### config.mk
export PLATFORM = asap7
export DESIGN_NAME = config_word_packer
export DESIGN_NICKNAME = d
export VERILOG_FILES = /design/src/rtl/config_word_packer.sv
export SDC_FILE = /design/constraint.sdc
export NUM_CORES = 1
export LEC_CHECK = 0
export ABC_AREA = 1
export BUFFER_PORTS_ARGS = -buffer_cell BUFx2_ASAP7_75t_R
export CAP_MARGIN = 40
export CORE_AREA = 1.2 1.2 15.9 19.8
export CORNER = TC
export DETAILED_ROUTE_END_ITERATION = 12
export DIE_AREA = 0 0 17.1 21
export PLACE_DENSITY_LB_ADDON = 0.25
export SYNTH_ARGS = -nofsm -noshare
export SYNTH_HDL_FRONTEND = slang
export SYNTH_SLANG_ARGS = --single-unit
### constraint.sdc
# times in ps, capacitances in fF
create_clock -name clk_i -period 970 [get_ports clk_i]
set_input_delay 194 -clock clk_i [delete_from_list [all_inputs] [get_ports clk_i]]
set_output_delay 194 -clock clk_i [all_outputs]
set_load 10 [all_outputs]
### src/rtl/config_word_packer.sv
// Hunts a byte stream for a sync word, then packs WORD_BYTES bytes per config word until a desync word.
// Latency: word strobe one cycle after its last byte is accepted; byte_ready_o is combinational from word_ready_i.
module config_word_packer #(
    parameter int                        WORD_BYTES  = 4,
    parameter logic [8*WORD_BYTES-1:0]   SYNC_WORD   = 32'hFAB0_FAB1,
    parameter logic [8*WORD_BYTES-1:0]   DESYNC_WORD = 32'hFAB0_FAB0,
    parameter bit                        BIG_ENDIAN  = 1'b1,
    parameter int                        COUNT_W     = 16
) (
    input  logic                      clk_i,
    input  logic                      reset_i,
    input  logic                      enable_i,
    input  logic [7:0]                byte_data_i,
    input  logic                      byte_valid_i,
    output logic                      byte_ready_o,
    output logic [8*WORD_BYTES-1:0]   word_data_o,
    output logic                      word_write_strobe_o,
    input  logic                      word_ready_i,
    output logic                      synced_o,
    output logic                      frame_done_o,
    output logic [COUNT_W-1:0]        word_count_o
);
    localparam int                W     = 8 * WORD_BYTES;
    localparam int                IDX_W = $clog2(WORD_BYTES);
    localparam logic [IDX_W-1:0]  LAST  = IDX_W'(WORD_BYTES - 1);

    typedef enum logic {HUNT, ASSEMBLE} state_t;

    state_t             state_q, state_d;
    logic [W-1:0]       hist_q, hist_d;
    logic [W-1:0]       part_q, part_d;
    logic [IDX_W-1:0]   idx_q, idx_d;
    logic [W-1:0]       word_q, word_d;
    logic               strobe_q, strobe_d;
    logic               synced_q, synced_d;
    logic               done_q, done_d;
    logic [COUNT_W-1:0] count_q, count_d;

    logic               byte_acc;
    logic [W-1:0]       hist_shift;
    logic [W-1:0]       part_new;
    logic [IDX_W-1:0]   lane;

    assign byte_ready_o        = !reset_i && enable_i && (!strobe_q || word_ready_i);
    assign word_data_o         = word_q;
    assign word_write_strobe_o = strobe_q;
    assign synced_o            = synced_q;
    assign frame_done_o        = done_q;
    assign word_count_o        = count_q;

    always_comb begin
        state_d    = state_q;
        hist_d     = hist_q;
        part_d     = part_q;
        idx_d      = idx_q;
        word_d     = word_q;
        strobe_d   = strobe_q;
        synced_d   = synced_q;
        done_d     = 1'b0;
        count_d    = count_q;
        byte_acc   = byte_valid_i && byte_ready_o;
        hist_shift = {hist_q[W-9:0], byte_data_i};
        lane       = BIG_ENDIAN ? (LAST - idx_q) : idx_q;
        part_new   = part_q;
        part_new[{lane, 3'b000} +: 8] = byte_data_i;

        // An abort takes precedence over a handshake in the same cycle, so the count is held.
        if (strobe_q && word_ready_i && enable_i) begin
            strobe_d = 1'b0;
            if (count_q != {COUNT_W{1'b1}})
                count_d = count_q + COUNT_W'(1);
        end

        if (!enable_i) begin
            state_d  = HUNT;
            synced_d = 1'b0;
            hist_d   = '0;
            part_d   = '0;
            idx_d    = '0;
            strobe_d = 1'b0;
        end else if (byte_acc) begin
            case (state_q)
                HUNT: begin
                    hist_d = hist_shift;
                    if (hist_shift == SYNC_WORD) begin
                        state_d  = ASSEMBLE;
                        synced_d = 1'b1;
                        idx_d    = '0;
                        part_d   = '0;
                        count_d  = '0;
                    end
                end
                ASSEMBLE: begin
                    if (idx_q == LAST) begin
                        idx_d  = '0;
                        part_d = '0;
                        if (part_new == DESYNC_WORD) begin
                            state_d  = HUNT;
                            synced_d = 1'b0;
                            done_d   = 1'b1;
                            hist_d   = '0;
                        end else begin
                            word_d   = part_new;
                            strobe_d = 1'b1;
                        end
                    end else begin
                        part_d = part_new;
                        idx_d  = idx_q + IDX_W'(1);
                    end
                end
                default: state_d = HUNT;
            endcase
        end
    end

    always_ff @(posedge clk_i or posedge reset_i) begin
        if (reset_i) begin
            state_q  <= HUNT;
            hist_q   <= '0;
            part_q   <= '0;
            idx_q    <= '0;
            word_q   <= '0;
            strobe_q <= 1'b0;
            synced_q <= 1'b0;
            done_q   <= 1'b0;
            count_q  <= '0;
        end else begin
            state_q  <= state_d;
            hist_q   <= hist_d;
            part_q   <= part_d;
            idx_q    <= idx_d;
            word_q   <= word_d;
            strobe_q <= strobe_d;
            synced_q <= synced_d;
            done_q   <= done_d;
            count_q  <= count_d;
        end
    end
endmodule
==> impl_metrics.env, run 1 <==
export IMPL_cts_max_level=3
export IMPL_tightest_slew_ps=216.6
export IMPL_setup_tns_ps=0
export IMPL_fillers=1401
export IMPL_dr_pass1_iters=3
export IMPL_drive_gt1_share_pct=20.41
export IMPL_place_area_um2=103.0
export IMPL_fin_nets=831
export IMPL_syn_instance_count=668
export IMPL_grt_overflow=0
export IMPL_pwr_share_clk_pct=28.0
export IMPL_clk_latency_ps=70
export IMPL_grt_busiest_layer="M2"
export IMPL_num_antenna_cells=0
export IMPL_grt_max_degree=86
export IMPL_drv_cap=0
export IMPL_r2r_start="idx_q[1]"
export IMPL_clock_path_buffers=2
export IMPL_ys_types=27
export IMPL_avgSynthCellArea_um2=0.1391
export IMPL_critPathArrivalTime_ps=634
export IMPL_synth_top_area_share_pct=44.89
export IMPL_drt_wl_total_um=1835
export IMPL_synth_largest_area_cell="DFFASRHQNx1"
export IMPL_grt_use_m3_pct=13.18
export IMPL_internal_power_mw=0.1691
export IMPL_vdd_ir_drop_max_v=0.0008273
export IMPL_slowest_stage="DFFASRHQNx1"
export IMPL_endpoint_kind="register"
export IMPL_areaGrowthSynthToFinish_pct=12.96
export IMPL_rsz0062_at_grt="false"
export IMPL_core_um2=268.7
export IMPL_cp_cell_sequence="BUFx3 -> INVx8 -> NAND2x2 -> OAI21x1 -> NAND2x1 -> NOR2x1 -> NAND2x1 -> NOR2x1 -> AOI21x1 -> BUFx6f -> OA21x2"
export IMPL_ioPinCount=65
export IMPL_drv_slew=0
export IMPL_cts_made_buffers=9
export IMPL_start_util_pct=34.57
export IMPL_rrSetupSlack_ps=389
export IMPL_synth_seq_area_share_pct=44.89
export IMPL_hpwl_um=1320
export IMPL_slew_headroom_pct=32.32
export IMPL_swShare_pct=39.80
export IMPL_cts_sink_count=110
export IMPL_cts_root_buf="BUFx4"
export IMPL_ys_warn_count=1
export IMPL_slowest_delay_ps=130
export IMPL_grt_util_m2_pct=14.38
export IMPL_p_sw_mw=0.1118
export IMPL_wl_per_cell_um=1.913
export IMPL_setup_viol_count_final=0
export IMPL_ys_top_cells_by_area="DFFASRHQNx1 45%, OAI21x1 8.8%, NAND2x1 6.5%, NOR2x1 5.9%, INVx1 4.9%"
export IMPL_status="completed"
export IMPL_critPathMaxFanout=57
export IMPL_hold_buffers=0
export IMPL_hold_viol=0
export IMPL_drt_iter0_drc=67
export IMPL_grt_use_m4_pct=1.089
export IMPL_synth_seq_cells=110
export IMPL_power_frac_comb_pct=31.0
export IMPL_worst_r2r_path_depth=11
export IMPL_fmax_ghz=1.721
export IMPL_drc_errors=0
export IMPL_period_share_pct=59.91
export IMPL_rows=68
export IMPL_leakagePower_nw=75.16
export IMPL_ctsResizeCount=0
export IMPL_die_h_um=21
export IMPL_finClkSkew_ps=5.976
export IMPL_power_density_nw_per_um2=2678
export IMPL_cts_clk_slew_worst_paths_ps=31
export IMPL_dr_wl_m4_um=82
export IMPL_min_path_type="reg -> reg"
export IMPL_vias_per_cell=6.287
export IMPL_timing_critical_path_from="idx_q[1]"
export IMPL_portBuffers=64
export IMPL_cts_tree="built"
export IMPL_grt_usage_pct=6.326
export IMPL_gp_congestion=0.5262
export IMPL_grt_pass1_wl_um=2926
export IMPL_fp_dieW_um=17.10
export IMPL_ant_nets=0
export IMPL_crit_path_end="word_data_o[17]"
export IMPL_mostFrequentLayoutCells="110 x DFFASRHQNx1, 110 x TIEHIx1, 104 x INVx1"
export IMPL_vias=6029
export IMPL_period_needed_ps=581.2
export IMPL_cp_start_kind="register"
export IMPL_final_cell_area_um2=104.9
export IMPL_r2r_end="word_data_o[17]"
export IMPL_dieArea_um2=359.1
export IMPL_grt_pass1_vias=5554
export IMPL_m3_length_um=934
export IMPL_postCtsSetupBuffers=0
export IMPL_critPathKind="reg -> reg"
export IMPL_wl_m2_um=761
export IMPL_synth_cell_area_um2=92.89
export IMPL_critPathRequiredTime_ps=1023
export IMPL_seqPwrFrac_pct=41.0
[power by group through the flow]
stage          Clock [mW]  Combinational [mW]  Sequential [mW]
2_1_floorplan           0              0.0802            0.118
3_3_place_gp            0              0.0855            0.119
3_5_place_dp            0              0.0875            0.118
4_1_cts            0.0801              0.0875            0.115
5_1_grt            0.0836              0.0918            0.116
6_report           0.0785              0.0871            0.115
[metal layers]
metal / part of all wire [%] / up-vias
M7: 0 / -
M6: 0 / 0
M5: 3.1 / 0
M4: 4.5 / 56
M3: 51 / 196
M2: 41 / 3452
M1: - / 2325
[registers in the layout (all words and copies together) (netlist names)]
name and cells:
synced_o 1, word_count_o 16, part_q 32, word_write_strobe_o 1, word_data_o 32, frame_done_o 1
hist_q 24, idx_q 2, state_q 1
[synth_stat cells, drive strengths merged]
| library cell | count |
|---|---|
| OA21 | 42 |
| AO21 | 30 |
| NAND3 | 14 |
| XOR2 | 4 |
| NAND2 | 72 |
| DFFASRHQN | 110 |
| NOR3 | 5 |
| AOI21 | 30 |
| OR2 | 1 |
| OR3 | 2 |
| AND2 | 26 |
| OR4 | 28 |
| OA211 | 1 |
| AND4 | 5 |
| OAI21 | 70 |
| INV | 107 |
| AND3 | 14 |
| BUF | 42 |
| NOR2 | 63 |
| TIEHI | 1 |
| AND5 | 1 |
[final cells by class]
cell class / instances / area, um^2 / share of cell area [%]
tie cells: 110 / 4.811 / 4.585
clock inverters: 1 / 0.1021 / 0.09726
inverters: 107 / 4.913 / 4.683
well taps: 136 / 3.966 / 3.779
flip-flops and latches: 110 / 41.70 / 39.74
multi-input cells: 408 / 41.61 / 39.66
clock buffers: 15 / 1.823 / 1.737
repair buffers: 72 / 6.007 / 5.725
[worst min path at each step]
stage	from	end	slack, ps	cells after the start
final	hist_q[20]	hist_q[20]	54	1
after global placement	hist_q[19]	hist_q[19]	56	1
after CTS	hist_q[20]	hist_q[20]	54	1
after global routing	hist_q[16]	hist_q[16]	56	1
after detailed placement	hist_q[20]	hist_q[20]	56	1
after floorplan	hist_q[19]	hist_q[19]	54	1
[critical path, delay by kind of cell, from the launching register on]
family | cells | cell delay [ps]
and+or+nand+nor | 5 | 109
buffers and inverters | 3 | 169
AOI/OAI and AO/OA | 3 | 125
DFF | 1 | 130
[stage by stage]
| step | worst slack, ps | std cells | hold slack (ps) | total power, mW | utilization [%] |
|---|---|---|---|---|---|
| finish | 388.8 | 959 | 53.87 | 0.2810 | 39.05 |
| global route | 371.8 | 959 | 56.05 | 0.2913 | 39.05 |
| CTS | 397.3 | 959 | 54.42 | 0.2830 | 39.05 |
| detailed placement | 339.3 | 943 | 55.94 | 0.2059 | 38.34 |
| global placement | 318.8 | 940 | 55.56 | 0.2041 | 38.05 |
| floorplan | 119.4 | 777 | 53.89 | 0.1977 | - |
[logic make-up after synthesis]
| family | count (synthesis) | share of synthesized area, % |
|---|---|---|
| and+or+nand+nor | 231 | 23.98 |
| AOI/OAI and AO/OA | 173 | 20.12 |
| buffers and inverters | 149 | 10.27 |
| DFF | 110 | 44.89 |
| xor gates and xnor gates | 4 | 0.6906 |
| other | 1 | 0.04709 |
(Power assumes the default switching activity.)
==> inputs of run 2 (changes only) <==
==> constraint.sdc (replaced) <==
# times in ps, capacitances in fF
create_clock -name clk_i -period 480 [get_ports clk_i]
set_input_delay 96 -clock clk_i [delete_from_list [all_inputs] [get_ports clk_i]]
set_output_delay 96 -clock clk_i [all_outputs]
set_load 10 [all_outputs]
==> run 2 against run 1 <==
  * Cell count up 0.63%
  * Clock skew down 0.55 ps
  * Wire length up 1.1%
  * Register-to-register slack worse by 330 ps
  * Power up 97%
  * Maximum frequency up 37%
  * Die area unchanged
  * Largest cell class unchanged
  * Highest routed layer unchanged
==> impl_metrics.env, run 2 (synthesis results as in run 1) <==
export IMPL_hold_slack_ps=47.54
export IMPL_critPathArrivalTime_ps=477
export IMPL_m3_length_um=955
export IMPL_grt_max_degree=111
export IMPL_dr_wl_m4_um=79
export IMPL_ioPinCount=65
export IMPL_critPathKind="reg -> reg"
export IMPL_r2r_end="word_data_o[17]"
export IMPL_drv_slew=0
export IMPL_dieArea_um2=359.1
export IMPL_fp_dieW_um=17.10
export IMPL_period_share_pct=88.48
export IMPL_die_h_um=21
export IMPL_hpwl_um=1317
export IMPL_wl_m2_um=766
export IMPL_setup_tns_ps=0
export IMPL_drt_iter0_drc=126
export IMPL_final_cell_area_um2=105.2
export IMPL_pre_cts_ws_ps=61.54
export IMPL_multi_input_area_um2=41.61
export IMPL_place_area_um2=103.1
export IMPL_num_antenna_cells=0
export IMPL_r2r_start="idx_q[1]"
export IMPL_areaGrowthSynthToFinish_pct=13.29
export IMPL_cts_tree="built"
export IMPL_fillers=1432
export IMPL_period_needed_ps=424.7
export IMPL_drt_wl_total_um=1855
export IMPL_dr_pass1_iters=4
export IMPL_drv_cap=0
export IMPL_drc_errors=0
export IMPL_leakagePower_nw=75.67
export IMPL_setup_slack_ps=55.31
export IMPL_cts_made_buffers=9
export IMPL_power_density_nw_per_um2=5267
export IMPL_hold_viol=0
export IMPL_ctsResizeCount=0
export IMPL_rsz0062_at_grt="false"
export IMPL_grt_overflow=0
export IMPL_final_core_util_pct=39.17
export IMPL_tightest_slew_ps=123.6
export IMPL_setup_viol_count_final=0
export IMPL_fin_nets=838
export IMPL_gp_congestion=0.5274
export IMPL_drive_gt1_share_pct=20.99
export IMPL_wl_per_cell_um=1.922
export IMPL_power_mw=0.5543
export IMPL_rrSetupSlack_ps=55
export IMPL_cp_cell_sequence="BUFx3 -> NAND2x2 -> OAI21x1 -> NAND2x1 -> NOR2x1 -> NAND2x1 -> NOR2x1 -> AOI21x1 -> BUFx3 -> OA21x2"
export IMPL_worst_r2r_path_depth=10
export IMPL_critPathRequiredTime_ps=533
export IMPL_stdcell_count=965
export IMPL_grt_pass1_wl_um=2962
export IMPL_cts_max_level=3
export IMPL_core_um2=268.7
export IMPL_finClkSkew_ps=5.430
export IMPL_cts_root_buf="BUFx4"
export IMPL_slowest_delay_ps=92
export IMPL_vias_per_cell=6.256
export IMPL_seq_area_um2=41.70
export IMPL_grt_usage_pct=6.428
export IMPL_crit_cells=10
export IMPL_fmax_ghz=2.355
export IMPL_mostFrequentLayoutCells="110 x DFFASRHQNx1, 110 x TIEHIx1, 104 x INVx1"
export IMPL_cts_clk_slew_worst_paths_ps=31
export IMPL_crit_buf_inv=2
export IMPL_postCtsSetupBuffers=0
export IMPL_clk_latency_ps=69
export IMPL_critPathMaxFanout=30
export IMPL_endpoint_kind="register"
export IMPL_grt_pass1_vias=5703
export IMPL_slew_headroom_pct=61.36
export IMPL_status="completed"
export IMPL_vias=6037
export IMPL_rows=68
export IMPL_vdd_ir_drop_max_v=0.001337
export IMPL_start_util_pct=34.57
export IMPL_hold_buffers=0
export IMPL_portBuffers=64
export IMPL_slowest_stage="DFFASRHQNx1"
export IMPL_cp_start_kind="register"
export IMPL_clock_path_buffers=2
export IMPL_placed_cells=949
export IMPL_min_path_type="in -> async"
export IMPL_ant_nets=0
export IMPL_critPathTopFamily="simple AND/OR/NAND/NOR gates"
export IMPL_cts_sink_count=110
[run 2: cell types whose count changed in the layout (fill, tap and decap cells not counted), moves of 2 or more]
cell,delta
BUFx10,-2
BUFx2,-2
BUFx3,+8
INVx3,+2
[run 2: routing by layer]
metal  GRT usage (%)  vias to the layer above  share of wire [%]
M7                 0                        -                  0
M6                 0                        0                  0
M5             2.102                        0                2.9
M4             1.228                       48                4.3
M3             13.55                      195                 51
M2             14.34                     3456                 41
M1                 -                     2338                  -
[run 2: area by class of cell]
cell class | count | area share [%]
clock buffer | 12 | 1.372
clock inverter | 3 | 0.2078
inverter | 107 | 4.683
multi-input combinational | 408 | 39.54
sequential | 110 | 39.62
tap | 136 | 3.768
tie | 110 | 4.572
timing repair buffer | 79 | 6.234
[run 2: how the worst max path moves through the flow]
stage,startpoint,to,slack [ps]
2_1_floorplan,reset_i,synced_o,25
3_3_place_gp,idx_q[1],word_data_o[17],63
3_5_place_dp,idx_q[1],word_data_o[17],62
4_1_cts,idx_q[1],word_data_o[17],58
5_1_grt,idx_q[1],word_data_o[17],44
6_report,idx_q[1],word_data_o[17],55
[run 2: power breakdown]
group | internal, mW | switching [mW] | leakage (nW)
Sequential | 0.216 | 0.0157 | 18.4
Combinational | 0.0551 | 0.122 | 55.2
Clock | 0.0575 | 0.0874 | 2.02
Total | 0.329 | 0.225 | 75.7
[run 2: worst min-delay path: stages]
cell and delay, ps:
BUFx2 18, INVx4 7, BUFx6f 29
==> inputs of run 3 (changes only) <==
--- a/config.mk
+++ b/config.mk
@@ -8,10 +8,10 @@
 export ABC_AREA = 1
 export BUFFER_PORTS_ARGS = -buffer_cell BUFx2_ASAP7_75t_R
 export CAP_MARGIN = 40
-export CORE_AREA = 1.2 1.2 15.9 19.8
+export CORE_AREA = 1.2 1.2 16.2 19.4
 export CORNER = TC
 export DETAILED_ROUTE_END_ITERATION = 12
-export DIE_AREA = 0 0 17.1 21
+export DIE_AREA = 0 0 17.4 20.6
 export PLACE_DENSITY_LB_ADDON = 0.25
 export SYNTH_ARGS = -nofsm -noshare
 export SYNTH_HDL_FRONTEND = slang
==> constraint.sdc (replaced) <==
# times in ps, capacitances in fF
create_clock -name clk_i -period 390 [get_ports clk_i]
set_input_delay 78 -clock clk_i [delete_from_list [all_inputs] [get_ports clk_i]]
set_output_delay 78 -clock clk_i [all_outputs]
set_load 10 [all_outputs]
==> run 3 against run 2 <==
  * Maximum frequency rose by 13%
  * Worst hold slack got worse by 13 ps
  * Die area fell by 0.18%
  * Sequential share of layout area fell by 0.44 points
  * Via count rose by 0.76%
  * Largest power group unchanged
==> impl_metrics.env, run 3 (synthesis results as in run 1) <==
export IMPL_power_density_nw_per_um2=6470
export IMPL_leakagePower_nw=78.05
export IMPL_critPathArrivalTime_ps=431
export IMPL_drv_cap=0
export IMPL_min_path_type="in -> reg"
export IMPL_hold_viol=0
export IMPL_clock_path_buffers=2
export IMPL_dieArea_um2=358.4
export IMPL_pre_cts_ws_ps=17.11
export IMPL_drt_iter0_drc=124
export IMPL_dr_pass1_iters=4
export IMPL_final_core_util_pct=39.92
export IMPL_areaGrowthSynthToFinish_pct=14.57
export IMPL_status="completed"
export IMPL_start_util_pct=34.85
export IMPL_setup_tns_ps=0
export IMPL_clk_latency_ps=69
export IMPL_setup_slack_ps=12.51
export IMPL_grt_max_degree=89
export IMPL_vias_per_cell=6.258
export IMPL_cp_start_kind="register"
export IMPL_finClkSkew_ps=5.645
export IMPL_critPathMaxFanout=44
export IMPL_wl_per_cell_um=1.915
export IMPL_die_h_um=20.60
export IMPL_vias=6083
export IMPL_drt_wl_total_um=1861
export IMPL_fillers=1400
export IMPL_critPathRequiredTime_ps=443
export IMPL_ioPinCount=65
export IMPL_rows=66
export IMPL_grt_pass1_vias=5605
export IMPL_mostFrequentLayoutCells="110 x DFFASRHQNx1, 110 x TIEHIx1, 104 x INVx1"
export IMPL_placed_cells=949
export IMPL_vdd_ir_drop_max_v=0.001750
export IMPL_hpwl_um=1351
export IMPL_grt_overflow=0
export IMPL_grt_pass1_wl_um=2991
export IMPL_endpoint_kind="register"
export IMPL_ant_nets=0
export IMPL_place_area_um2=104.0
export IMPL_cts_tree="built"
export IMPL_portBuffers=64
export IMPL_cts_clk_slew_worst_paths_ps=31
export IMPL_fp_dieW_um=17.40
export IMPL_rsz0062_at_grt="false"
export IMPL_cts_made_buffers=9
export IMPL_drv_slew=0
export IMPL_tightest_slew_ps=180.8
export IMPL_slew_headroom_pct=43.49
export IMPL_fin_nets=849
export IMPL_fmax_ghz=2.649
export IMPL_stdcell_count=972
export IMPL_period_share_pct=96.79
export IMPL_cts_root_buf="BUFx4"
export IMPL_drc_errors=0
export IMPL_period_needed_ps=377.5
export IMPL_critPathKind="reg -> reg"
export IMPL_cts_sink_count=110
export IMPL_final_cell_area_um2=106.4
export IMPL_drive_gt1_share_pct=22.02
export IMPL_setup_viol_count_final=0
export IMPL_hold_slack_ps=34.74
export IMPL_core_um2=266.6
export IMPL_gp_congestion=0.5528
export IMPL_grt_usage_pct=6.450
export IMPL_num_antenna_cells=0
export IMPL_power_mw=0.6886
export IMPL_cts_max_level=3
==> run 3: changes by cell type in the layout (fill, tap and decap cells not counted), sizes merged <==
cell,change
BUF,+10
CKINVDC,+1
==> run 3: final timing paths <==
kind,from,endpoint,slack (ps),cells after the start
max,idx_q[0],word_data_o[8],13,13
min,word_ready_i,word_write_strobe_o,35,3
max reg2reg,idx_q[0],word_data_o[8],13,13
min reg2reg,hist_q[16],hist_q[16],54,1
max in group asynchronous,reset_i,word_data_o[30],219,4
min in group asynchronous,reset_i,hist_q[8],40,3
==> run 3: final cells by class <==
| class | count | area, um^2 | share of cell area, % |
|---|---|---|---|
| tap | 132 | 3.849 | 3.617 |
| clock buffer | 11 | 1.268 | 1.192 |
| multi-input combinational | 408 | 41.61 | 39.10 |
| inverter | 107 | 5.161 | 4.850 |
| clock inverter | 4 | 0.3791 | 0.3562 |
| tie | 110 | 4.811 | 4.521 |
| timing repair buffer | 90 | 7.640 | 7.179 |
| sequential | 110 | 41.70 | 39.18 |
==> run 3: routing by layer <==
layer  up-vias  part of all wire [%]  wire length [um]  GRT usage (%)
M2        3446                    42               790          15.54
M1        2360                     -                 -              -
M7           -                     0                 0              0
M5           0                   3.0                56          2.003
M3         226                    49               921          12.60
M6           0                     0                 0              0
M4          51                   5.0                93          1.353
==> run 3: worst max-delay path: stages, from the launching register on <==
cell         delay [ps]
DFFASRHQNx1          69
BUFx6f               31
BUFx10               33
AOI21x1              15
INVx1                11
NAND2x1              18
NAND2x1              13
NOR2x1               16
NAND2x1              12
NOR2x1               21
AOI21x1              18
BUFx10               37
NAND2x1              22
OA21x2               24
==> run 3: report_power, final <==
part | switching (mW) | total, mW | leakage (nW) | internal [mW]
logic | 0.152 | 0.226 | 57.6 | 0.0745
clock network | 0.112 | 0.177 | 2.01 | 0.0649
registers | 0.0192 | 0.285 | 18.4 | 0.266
==> run 3: what timing repair did <==
action | in CTS | in global routing
resized for setup | 0 | 1
setup buffers | 0 | 8
setup endpoints to repair | 0 | 39
hold buffers | 0 | 0
